===== src/rtl/bcd_digit_scanner_if.sv =====
// Value handshake between a producer and bcd_digit_scanner.
interface bcd_digit_scanner_if #(
  parameter int unsigned IN_W = 14
);
  logic            in_valid;
  logic            in_ready;
  logic [IN_W-1:0] in_value;

  modport master (output in_valid, output in_value, input in_ready);
  modport slave  (input in_valid, input in_value, output in_ready);
endinterface


===== src/rtl/bcd_digit_scanner.sv =====
// Binary-to-BCD (sequential double-dabble) converter feeding a multiplexed digit scanner.
// Optional leading-zero blanking: define LEADING_ZERO_BLANK_EN.
module bcd_digit_scanner #(
  parameter int unsigned DIGITS      = 4,
  parameter int unsigned IN_W        = 14,
  parameter int unsigned REFRESH_DIV = 50000
) (
  input  logic                  clk,
  input  logic                  rst_n,
  bcd_digit_scanner_if.slave    in_if,
  output logic [7:0]            num,
  output logic [DIGITS-1:0]     an,
  output logic                  ovf
);

  // Decimal digits needed to hold 2^w-1.
  function automatic int unsigned f_dec_digits(input int unsigned w);
    longint unsigned v;
    int unsigned     n;
    v = (64'd1 << w) - 64'd1;
    n = 1;
    for (int i = 0; i < 20; i++) begin
      if (v >= 64'd10) begin
        v = v / 64'd10;
        n = n + 1;
      end
    end
    return n;
  endfunction

  localparam int unsigned NIB    = (f_dec_digits(IN_W) > DIGITS) ? f_dec_digits(IN_W) : DIGITS;
  localparam int unsigned BCD_W  = 4 * NIB;
  localparam int unsigned DISP_W = 4 * DIGITS;
  localparam int unsigned CNT_W  = $clog2(IN_W);
  localparam int unsigned REF_W  = $clog2(REFRESH_DIV);
  localparam int unsigned SCAN_W = $clog2(DIGITS);

  typedef enum logic [1:0] {S_IDLE, S_CONVERT, S_LOAD} state_t;

  state_t              r_state, w_state_nxt;
  logic                r_in_ready, w_in_ready_nxt;
  logic                w_accept, w_shift, w_load;
  logic [IN_W-1:0]     r_bin;
  logic [BCD_W-1:0]    r_bcd, w_bcd_adj;
  logic [CNT_W-1:0]    r_cnt;
  logic [DISP_W-1:0]   r_disp, w_disp_nxt;
  logic                r_ovf, w_ovf_nxt;
  logic [REF_W-1:0]    r_ref;
  logic [SCAN_W-1:0]   r_scan;
  logic                w_wrap;
  logic [3:0]          w_digit;
  logic                w_blank_cur;
  logic [7:0]          r_num;
  logic [DIGITS-1:0]   r_an;

  // State register
  always_ff @(posedge clk or negedge rst_n) begin
    if (!rst_n) begin
      r_state    <= S_IDLE;
      r_in_ready <= 1'b1;
    end else begin
      r_state    <= w_state_nxt;
      r_in_ready <= w_in_ready_nxt;
    end
  end

  // Next-state and control strobes
  always_comb begin
    w_state_nxt = r_state;
    w_accept    = 1'b0;
    w_shift     = 1'b0;
    w_load      = 1'b0;
    case (r_state)
      S_IDLE: begin
        if (in_if.in_valid && r_in_ready) begin
          w_accept    = 1'b1;
          w_state_nxt = S_CONVERT;
        end
      end
      S_CONVERT: begin
        w_shift = 1'b1;
        if (r_cnt == CNT_W'(IN_W - 1)) w_state_nxt = S_LOAD;
      end
      S_LOAD: begin
        w_load      = 1'b1;
        w_state_nxt = S_IDLE;
      end
      default: w_state_nxt = S_IDLE;
    endcase
    w_in_ready_nxt = (w_state_nxt == S_IDLE);
  end

  // Add-3 correction applied before each shift
  always_comb begin
    w_bcd_adj = r_bcd;
    for (int n = 0; n < int'(NIB); n++) begin
      if (r_bcd[4*n +: 4] >= 4'd5) w_bcd_adj[4*n +: 4] = r_bcd[4*n +: 4] + 4'd3;
    end
  end

  // Overflow is judged on the full accumulator, before truncation to the display width
  always_comb begin
    w_ovf_nxt  = |(r_bcd >> DISP_W);
    w_disp_nxt = w_ovf_nxt ? {DIGITS{4'h9}} : r_bcd[DISP_W-1:0];
  end

  // Conversion datapath
  always_ff @(posedge clk or negedge rst_n) begin
    if (!rst_n) begin
      r_bin <= '0;
      r_bcd <= '0;
      r_cnt <= '0;
    end else if (w_accept) begin
      r_bin <= in_if.in_value;
      r_bcd <= '0;
      r_cnt <= '0;
    end else if (w_shift) begin
      r_bcd <= {w_bcd_adj[BCD_W-2:0], r_bin[IN_W-1]};
      r_bin <= {r_bin[IN_W-2:0], 1'b0};
      r_cnt <= r_cnt + CNT_W'(1);
    end
  end

  // Display register
  always_ff @(posedge clk or negedge rst_n) begin
    if (!rst_n) begin
      r_disp <= '0;
      r_ovf  <= 1'b0;
    end else if (w_load) begin
      r_disp <= w_disp_nxt;
      r_ovf  <= w_ovf_nxt;
    end
  end

`ifdef LEADING_ZERO_BLANK_EN
  logic [DIGITS-1:0] r_blank, w_blank_nxt;
  logic              w_seen_nz;

  // Digits above the most-significant nonzero digit go dark; digit 0 always shows
  always_comb begin
    w_blank_nxt = '0;
    w_seen_nz   = 1'b0;
    for (int i = int'(DIGITS) - 1; i >= 1; i--) begin
      w_seen_nz      = w_seen_nz | (w_disp_nxt[4*i +: 4] != 4'h0);
      w_blank_nxt[i] = ~w_seen_nz;
    end
  end

  always_ff @(posedge clk or negedge rst_n) begin
    if (!rst_n)      r_blank <= '0;
    else if (w_load) r_blank <= w_blank_nxt;
  end

  assign w_blank_cur = r_blank[r_scan];
`else
  assign w_blank_cur = 1'b0;
`endif

  // Refresh timer and scan index, free-running
  assign w_wrap = (r_ref == REF_W'(REFRESH_DIV - 1));

  always_ff @(posedge clk or negedge rst_n) begin
    if (!rst_n) begin
      r_ref  <= '0;
      r_scan <= '0;
    end else begin
      r_ref <= w_wrap ? '0 : r_ref + REF_W'(1);
      if (w_wrap) r_scan <= (r_scan == SCAN_W'(DIGITS - 1)) ? '0 : r_scan + SCAN_W'(1);
    end
  end

  assign w_digit = r_disp[{r_scan, 2'b00} +: 4];

  always_ff @(posedge clk or negedge rst_n) begin
    if (!rst_n) begin
      r_num <= 8'h00;
      r_an  <= ~DIGITS'(1);
    end else if (w_blank_cur) begin
      r_num <= 8'h00;
      r_an  <= '1;
    end else begin
      r_num <= {4'h0, w_digit};
      r_an  <= ~(DIGITS'(1) << r_scan);
    end
  end

  assign in_if.in_ready = r_in_ready;
  assign num            = r_num;
  assign an             = r_an;
  assign ovf            = r_ovf;

endmodule

===== src/flat_wrapper.sv =====
// flat-port wrapper written by rule: the top's interface ports become plain ports
module bcd_digit_scanner_flat 
#(
  parameter int unsigned DIGITS      = 4,
  parameter int unsigned IN_W        = 14,
  parameter int unsigned REFRESH_DIV = 50000
)
  (clk, rst_n, num, an, ovf, in_if_in_valid, in_if_in_value, in_if_in_ready);
  bcd_digit_scanner_if #(.IN_W(IN_W)) in_if_i ();
  input  logic clk;
  input  logic rst_n;
  output logic [7:0] num;
  output logic [DIGITS-1:0] an;
  output logic ovf;
  input wire logic [$bits(in_if_i.in_valid)-1:0] in_if_in_valid;
  input wire logic [$bits(in_if_i.in_value)-1:0] in_if_in_value;
  output wire logic [$bits(in_if_i.in_ready)-1:0] in_if_in_ready;
  assign in_if_i.in_valid = in_if_in_valid;
  assign in_if_i.in_value = in_if_in_value;
  assign in_if_in_ready = in_if_i.in_ready;
  bcd_digit_scanner #(.DIGITS(DIGITS), .IN_W(IN_W), .REFRESH_DIV(REFRESH_DIV)) u_core (.clk(clk), .rst_n(rst_n), .in_if(in_if_i), .num(num), .an(an), .ovf(ovf));
endmodule

===== config.mk =====
export PLATFORM = asap7
export DESIGN_NAME = bcd_digit_scanner_flat
export DESIGN_NICKNAME = d
export VERILOG_FILES = /design/src/rtl/bcd_digit_scanner_if.sv /design/src/rtl/bcd_digit_scanner.sv /design/src/flat_wrapper.sv
export SDC_FILE = /design/constraint.sdc
export NUM_CORES = 1
export LEC_CHECK = 0
export BUFFER_PORTS_ARGS = -buffer_cell BUFx3_ASAP7_75t_R
export CAP_MARGIN = 20
export CORE_ASPECT_RATIO = 1.25
export CORE_MARGIN = 1
export CORE_UTILIZATION = 50
export CORNER = TC
export CTS_CLUSTER_SIZE = 12
export DETAILED_ROUTE_END_ITERATION = 7
export PLACE_DENSITY = 0.76
export SLEW_MARGIN = 40
export SYNTH_ARGS = -nofsm -noshare
export SYNTH_HDL_FRONTEND = slang
export SYNTH_SLANG_ARGS = --single-unit

===== constraint.sdc =====
# times in ps, capacitances in fF
create_clock -name clk -period 380 [get_ports clk]
set_input_delay 19 -clock clk [delete_from_list [all_inputs] [get_ports clk]]
set_output_delay 19 -clock clk [all_outputs]
set_load 1 [all_outputs]

==> results of run 1 <==
==> cells in the mapped netlist (3+ instances only) <==
library cell | n | area, um2
DFFASRHQNx1 | 84 | 31.8
INVx1 | 66 | 2.89
AO21x1 | 54 | 4.72
NAND2x1 | 31 | 2.71
AO32x1 | 25 | 2.92
BUFx2 | 25 | 1.82
OA211x2 | 17 | 1.98
OAI21x1 | 17 | 1.98
OR3x1 | 16 | 1.40
XNOR2x2 | 11 | 1.76
OR4x1 | 9 | 0.919
AND3x1 | 8 | 0.700
NOR2x1 | 8 | 0.700
AND2x2 | 6 | 0.525
OA21x2 | 5 | 0.510
AND4x1 | 4 | 0.408
OR5x1 | 4 | 0.467
AO22x1 | 3 | 0.394
OAI22x1 | 3 | 0.437
OR2x2 | 3 | 0.262
XOR2x2 | 3 | 0.481
==> report_power, final <==
part           switching [mW]  internal [mW]
clock network          0.0820         0.0708
registers              0.0713          0.330
logic                   0.202          0.203
total                   0.355          0.603
==> sequential cells by signal (all words and copies together), names as in the netlist <==
signal	count
u_core.r_bcd	20
u_core.r_disp	16
u_core.r_ref	16
u_core.r_bin	14
u_core.an	4
u_core.num	4
u_core.r_cnt	4
u_core.r_scan	2
u_core.r_state	2
u_core.in_if.in_ready	1
u_core.ovf	1
==> worst max path at each step <==
stage,slack (ps),from,to
after global placement,74,u_core.r_state[1]$_DFF_PN0_,u_core.r_bcd[14]$_DFFE_PN0P_
final,64,u_core.r_state[1]$_DFF_PN0_,u_core.r_bcd[13]$_DFFE_PN0P_
after floorplan,100,u_core.r_ref[0]$_DFF_PN0_,u_core.r_ref[9]$_DFF_PN0_
after CTS,66,u_core.r_state[1]$_DFF_PN0_,u_core.r_bcd[14]$_DFFE_PN0P_
after global routing,54,u_core.r_state[1]$_DFF_PN0_,u_core.r_bcd[9]$_DFFE_PN0P_
after detailed placement,69,u_core.r_state[1]$_DFF_PN0_,u_core.r_bcd[14]$_DFFE_PN0P_
==> per-stage QoR <==
stage                     power [mW]  utilization  cells  hold WS [ps]  setup WS [ps]
after floorplan                0.756            -    505         -7.67            100
after global placement         0.798        0.576    600          42.5           74.1
after detailed placement       0.804        0.576    600          42.9           69.2
after CTS                      0.956        0.600    632          3.30           65.7
after global routing           0.993        0.607    636          1.76           53.7
final                          0.958        0.607    636          4.60           64.1
==> area by class of cell <==
type / count / area (um2)
Clock buffer: 13 / 1.47
Clock inverter: 1 / 0.0729
Fill cell: 635 / 47.2
Inverter: 68 / 3.03
Multi-Input combinational cell: 237 / 24.9
Sequential cell: 84 / 31.8
Tap cell: 90 / 2.62
Tie cell: 88 / 3.85
Timing Repair Buffer: 55 / 5.04
==> worst max-delay path, cell delays in order (launching register included) <==
cell and delay (ps):
DFFASRHQNx1 96, INVx3 30, OR4x1 68, NAND2x2 39
INVx3 33, AO32x1 41
==> kinds of logic (layout without fill, tap and decap cells) <==
family	Yosys count	in the layout	synth area share
AOI/OAI and AO/OA	127	127	0.216
xor gates and xnor gates	14	14	0.0362
buffers and inverters	96	137	0.0839
DFF	84	84	0.513
other	2	88	0.00141
and+or+nand+nor	96	96	0.149
==> layer usage <==
metal | GRT usage | up-vias | wire length (um)
M7 | 0 | - | 0
M6 | 0 | 0 | 0
M5 | 0.0238 | 0 | 18
M4 | 0.0212 | 17 | 92
M3 | 0.164 | 223 | 584
M2 | 0.170 | 2391 | 364
M1 | - | 1590 | -
==> results.py, run 1 <==
metrics = {
    "outcome": {
        "status": "finished clean",
    },
    "critical_path": {
        "crit_fanout": 21,
        "cp-end-kind": "flip-flop",
        "startpoint_type": "flip-flop",
        "worstReg2RegEnd": "u_core.r_bcd[13]$_DFFE_PN0P_",
        "critPathKind": "flip-flop to flip-flop",
        "crit_required_ps": 438,
        "arrival_ps": 374,
        "rr_startpoint": "u_core.r_state[1]$_DFF_PN0_",
        "reg2reg_slack_ps": 64,
        "rr_worst_depth": 5,
    },
    "cts": {
        "clkSinkCount": 84,
        "clk_pin_slew_ps": 24,
        "cts_setup_buffers": 0,
        "clock_path_buffers": 2,
        "cts_max_level": 3,
        "cts_tree": "done",
        "clock_latency_ps": 63,
        "ctsResizeCount": 0,
        "cts_buffers": 9,
        "root_buffer": "BUFx4",
        "cts_hold_buf": 18,
    },
    "route": {
        "vias_per_cell": 6.64,
        "drtIter0Drc": 127,
        "num_vias": 4221,
        "drtPass1Iterations": 4,
        "drc_errors": 0,
        "drt-total-wl_um": 1060,
        "postRouteAntennaNets": 0,
        "wl_per_cell_um": 1.67,
    },
    "final_layout": {
        "antennaDiodeCount": 0,
        "final_cell_mix": "DFFASRHQNx1 (84), TIEHIx1 (84), INVx1 (66)",
        "layout.nets": 560,
        "drive_gt1_frac": 0.223,
        "final_cell_area_um2": 72.8,
        "area_growth_pct": 17.4,
    },
    "yosys": {
        "ys_seq_area_frac": 0.513,
        "async_flop_share": 1.00,
        "yosys_most_used_dff": "DFFASRHQNx1",
        "syn_inst": 419,
        "syn_area_um2": 62.0,
        "ys_ff_latch": 84,
        "yosysWarnings": 1,
        "yosysUniqueCellTypes": 36,
        "syn-mean-instance-area_um2": 0.148,
    },
    "min_path": {
        "hold_start": "in_if_in_value[6]",
        "hold_path.class": "input port to flip-flop",
        "hold_end": "u_core.r_bin[6]$_DFFE_PN0P_",
        "min_path_cells": 4,
    },
    "global_route": {
        "grt_pass1_vias": 3869,
        "grt_max_degree": 59,
        "grt_usage": 0.0778,
        "grt_remaining_overflow": 0,
        "grt_pass1_wl_um": 1760,
    },
    "timing": {
        "timing.slew.headroom": 0.518,
        "hold_viol": 0,
        "setup_violations": 0,
        "skew_ps": 3.82,
        "fin_crit_sh": 0.831,
        "rsz0062_at_grt": "false",
        "drv_slew": 0,
        "finalCriticalPeriod_ps": 316,
        "fin_tns_setup_ps": 0,
        "worst_slew_pin_slew_ps": 154,
        "timing.fmax_ghz": 3.17,
    },
    "placed_design": {
        "dpl_cell_area_um2": 69.2,
        "hpwl_um": 731,
        "gp_congestion": 0.528,
        "io_buffers": 26,
    },
    "die": {
        "start_util": 0.517,
        "coreArea_um2": 120,
        "fp.dieArea_um2": 173,
        "ios": 31,
        "die_x_um": 12.0,
        "die_height_um": 14.5,
        "rows": 45,
    },
    "power": {
        "p_leak_nw": 47.9,
        "ir_worst_vdd_mv": 4.03,
        "power_density_mw_per_mm2": 13200,
    },
    "flow_run": {
        "max_cap_violations": 0,
    },
}
Power figures use the tool's default switching activity.
==> inputs of run 2 (changes only) <==
==> constraint.sdc (replaced) <==
# times in ps, capacitances in fF
create_clock -name clk -period 320 [get_ports clk]
set_input_delay 16 -clock clk [delete_from_list [all_inputs] [get_ports clk]]
set_output_delay 16 -clock clk [all_outputs]
set_load 1 [all_outputs]
==> run 2 against run 1 <==
Effect of this change:
- sequential power is 19% higher
- clock power is 8% higher
- cell count is 1.9% higher
- critical path type unchanged
- largest power group unchanged
- highest routed layer unchanged
==> results.py, run 2 (synthesis results as in run 1) <==
metrics = {
    "outcome": {
        "status": "finished clean",
    },
    "global_route": {
        "grt_pass1_wl_um": 1780,
        "grt_remaining_overflow": 0,
        "grt-busiest-layer": "M3",
        "grt_usage": 0.0796,
        "grt_pass1_vias": 3942,
        "grtUsagem3": 0.175,
        "grt_max_degree": 47,
        "grt_use_m4": 0.0221,
        "m2_usage": 0.164,
    },
    "power": {
        "clock_power_share": 0.148,
        "p_sw_frac": 0.377,
        "p_leak_nw": 48.1,
        "power_frac_comb": 0.428,
        "p_sw_uw": 423,
        "ir_worst_vdd_mv": 5.08,
        "power_density_mw_per_mm2": 15400,
        "internal-power_uw": 701,
        "seqPwrFrac": 0.424,
    },
    "route": {
        "wl_per_cell_um": 1.66,
        "drt-total-wl_um": 1070,
        "vias_per_cell": 6.44,
        "drtPass1Iterations": 4,
        "drtIter0Drc": 149,
        "num_vias": 4174,
        "drc_errors": 0,
        "postRouteAntennaNets": 0,
    },
    "timing": {
        "timing.fmax_ghz": 3.22,
        "setup_violations": 0,
        "whs_ps": 3.27,
        "skew_ps": 5.27,
        "rsz0062_at_grt": "false",
        "drv_slew": 0,
        "fin_tns_setup_ps": 0,
        "finalCriticalPeriod_ps": 310,
        "worst_slew_pin_slew_ps": 157,
        "hold_viol": 0,
        "timing.slew.headroom": 0.510,
        "fin_crit_sh": 0.970,
    },
    "placed_design": {
        "io_buffers": 26,
        "gp_congestion": 0.539,
        "hpwl_um": 744,
    },
    "final_layout": {
        "final_cell_mix": "DFFASRHQNx1 (84), TIEHIx1 (84), INVx1 (66)",
        "top_regs": "u_core.r_bcd (20), u_core.r_disp (16), u_core.r_ref (16)",
        "top_register": "u_core.r_bcd",
        "fillers": 609,
        "antennaDiodeCount": 0,
        "largest_reg_flops": 20,
        "fin_util": 0.609,
        "drive_gt1_frac": 0.240,
        "layout.nets": 573,
        "area_growth_pct": 17.9,
    },
    "cts": {
        "clk_pin_slew_ps": 24,
        "cts_max_level": 3,
        "cts_buffers": 9,
        "root_buffer": "BUFx4",
        "cts_tree": "done",
        "clock_path_buffers": 2,
        "ctsResizeCount": 0,
        "clock_latency_ps": 65,
        "clkSinkCount": 84,
    },
    "die": {
        "die_height_um": 14.5,
        "die_x_um": 12.0,
        "ios": 31,
        "start_util": 0.517,
        "rows": 45,
        "coreArea_um2": 120,
        "fp.dieArea_um2": 173,
    },
    "flow_run": {
        "max_cap_violations": 0,
    },
    "critical_path": {
        "rr_startpoint": "u_core.r_state[1]$_DFF_PN0_",
        "crit_fanout": 21,
        "startpoint_type": "flip-flop",
        "cp-end-kind": "flip-flop",
        "crit_required_ps": 378,
        "setup.worst_path.start": "u_core.r_state[1]$_DFF_PN0_",
        "critPathKind": "flip-flop to flip-flop",
        "arrival_ps": 368,
    },
    "min_path": {
        "hold_path.class": "input port to flip-flop",
        "hold_start": "in_if_in_value[3]",
    },
}
==> run 2: cell types whose count changed in the layout (fill, tap and decap cells not counted), sizes merged <==
cell	previous run	this run
INV	69	70
BUF	68	79
==> run 2: final timing paths <==
kind,endpoint,slack (ps),cells after the start
setup / recovery,u_core.r_bcd[13]$_DFFE_PN0P_,10,5
hold / removal,u_core.r_bin[3]$_DFFE_PN0P_,3,4
setup reg to reg,u_core.r_bcd[13]$_DFFE_PN0P_,10,5
hold reg to reg,u_core.r_bcd[0]$_DFFE_PN0P_,56,1
max in group asynchronous,u_core.r_bcd[14]$_DFFE_PN0P_,238,5
min in group asynchronous,u_core.r_disp[4]$_DFFE_PN0P_,15,5
==> run 2: what timing repair did <==
item | 4_1_cts | 5_1_grt
hold buffers | 22 | 9
setup buffers | 0 | 0
hold endpoints to repair | 60 | 9
==> run 2: through the flow <==
stage / area (um2) / total power, mW / instances / worst slack (ps)
5_1_grt: 73.1 / 1.16 / 648 / 3.75
3_5_place_dp: 69.5 / 0.956 / 604 / 15.1
2_1_floorplan: 65.8 / 0.897 / 505 / 40.0
4_1_cts: 72.5 / 1.12 / 639 / 11.1
3_3_place_gp: 69.5 / 0.946 / 604 / 20.1
6_report: 73.1 / 1.12 / 648 / 9.56
==> run 2: critical path, cell delays in order (launching register included) <==
cell         delay [ps]
DFFASRHQNx1          92
INVx3                29
OR4x1                68
NAND2x2              39
INVx3                32
AO32x1               42
==> run 2: per-layer routing <==
layer  vias to the layer above  wire length (um)
M1                        1615                 -
M2                        2299               344
M3                         236               602
M4                          24               103
M5                           0                22
M6                           0                 0
M7                           -                 0
==> run 2: area by class of cell <==
class	count	area, um2	area share
flip-flops and latches	84	31.8	0.435
multi-input cells	237	24.9	0.340
repair buffers	68	5.57	0.0761
tie cells	88	3.85	0.0526
inverters	68	3.03	0.0415
well taps	90	2.62	0.0359
clock buffers	11	1.20	0.0163
clock inverters	2	0.146	0.00199
==> run 2: power groups by stage <==
stage / sequential, mW / combinational (mW) / clock [mW]
after floorplan: 0.458 / 0.439 / 0
after global placement: 0.481 / 0.466 / 0
after detailed placement: 0.485 / 0.471 / 0
after CTS: 0.477 / 0.478 / 0.168
after global routing: 0.484 / 0.505 / 0.176
final: 0.477 / 0.481 / 0.166
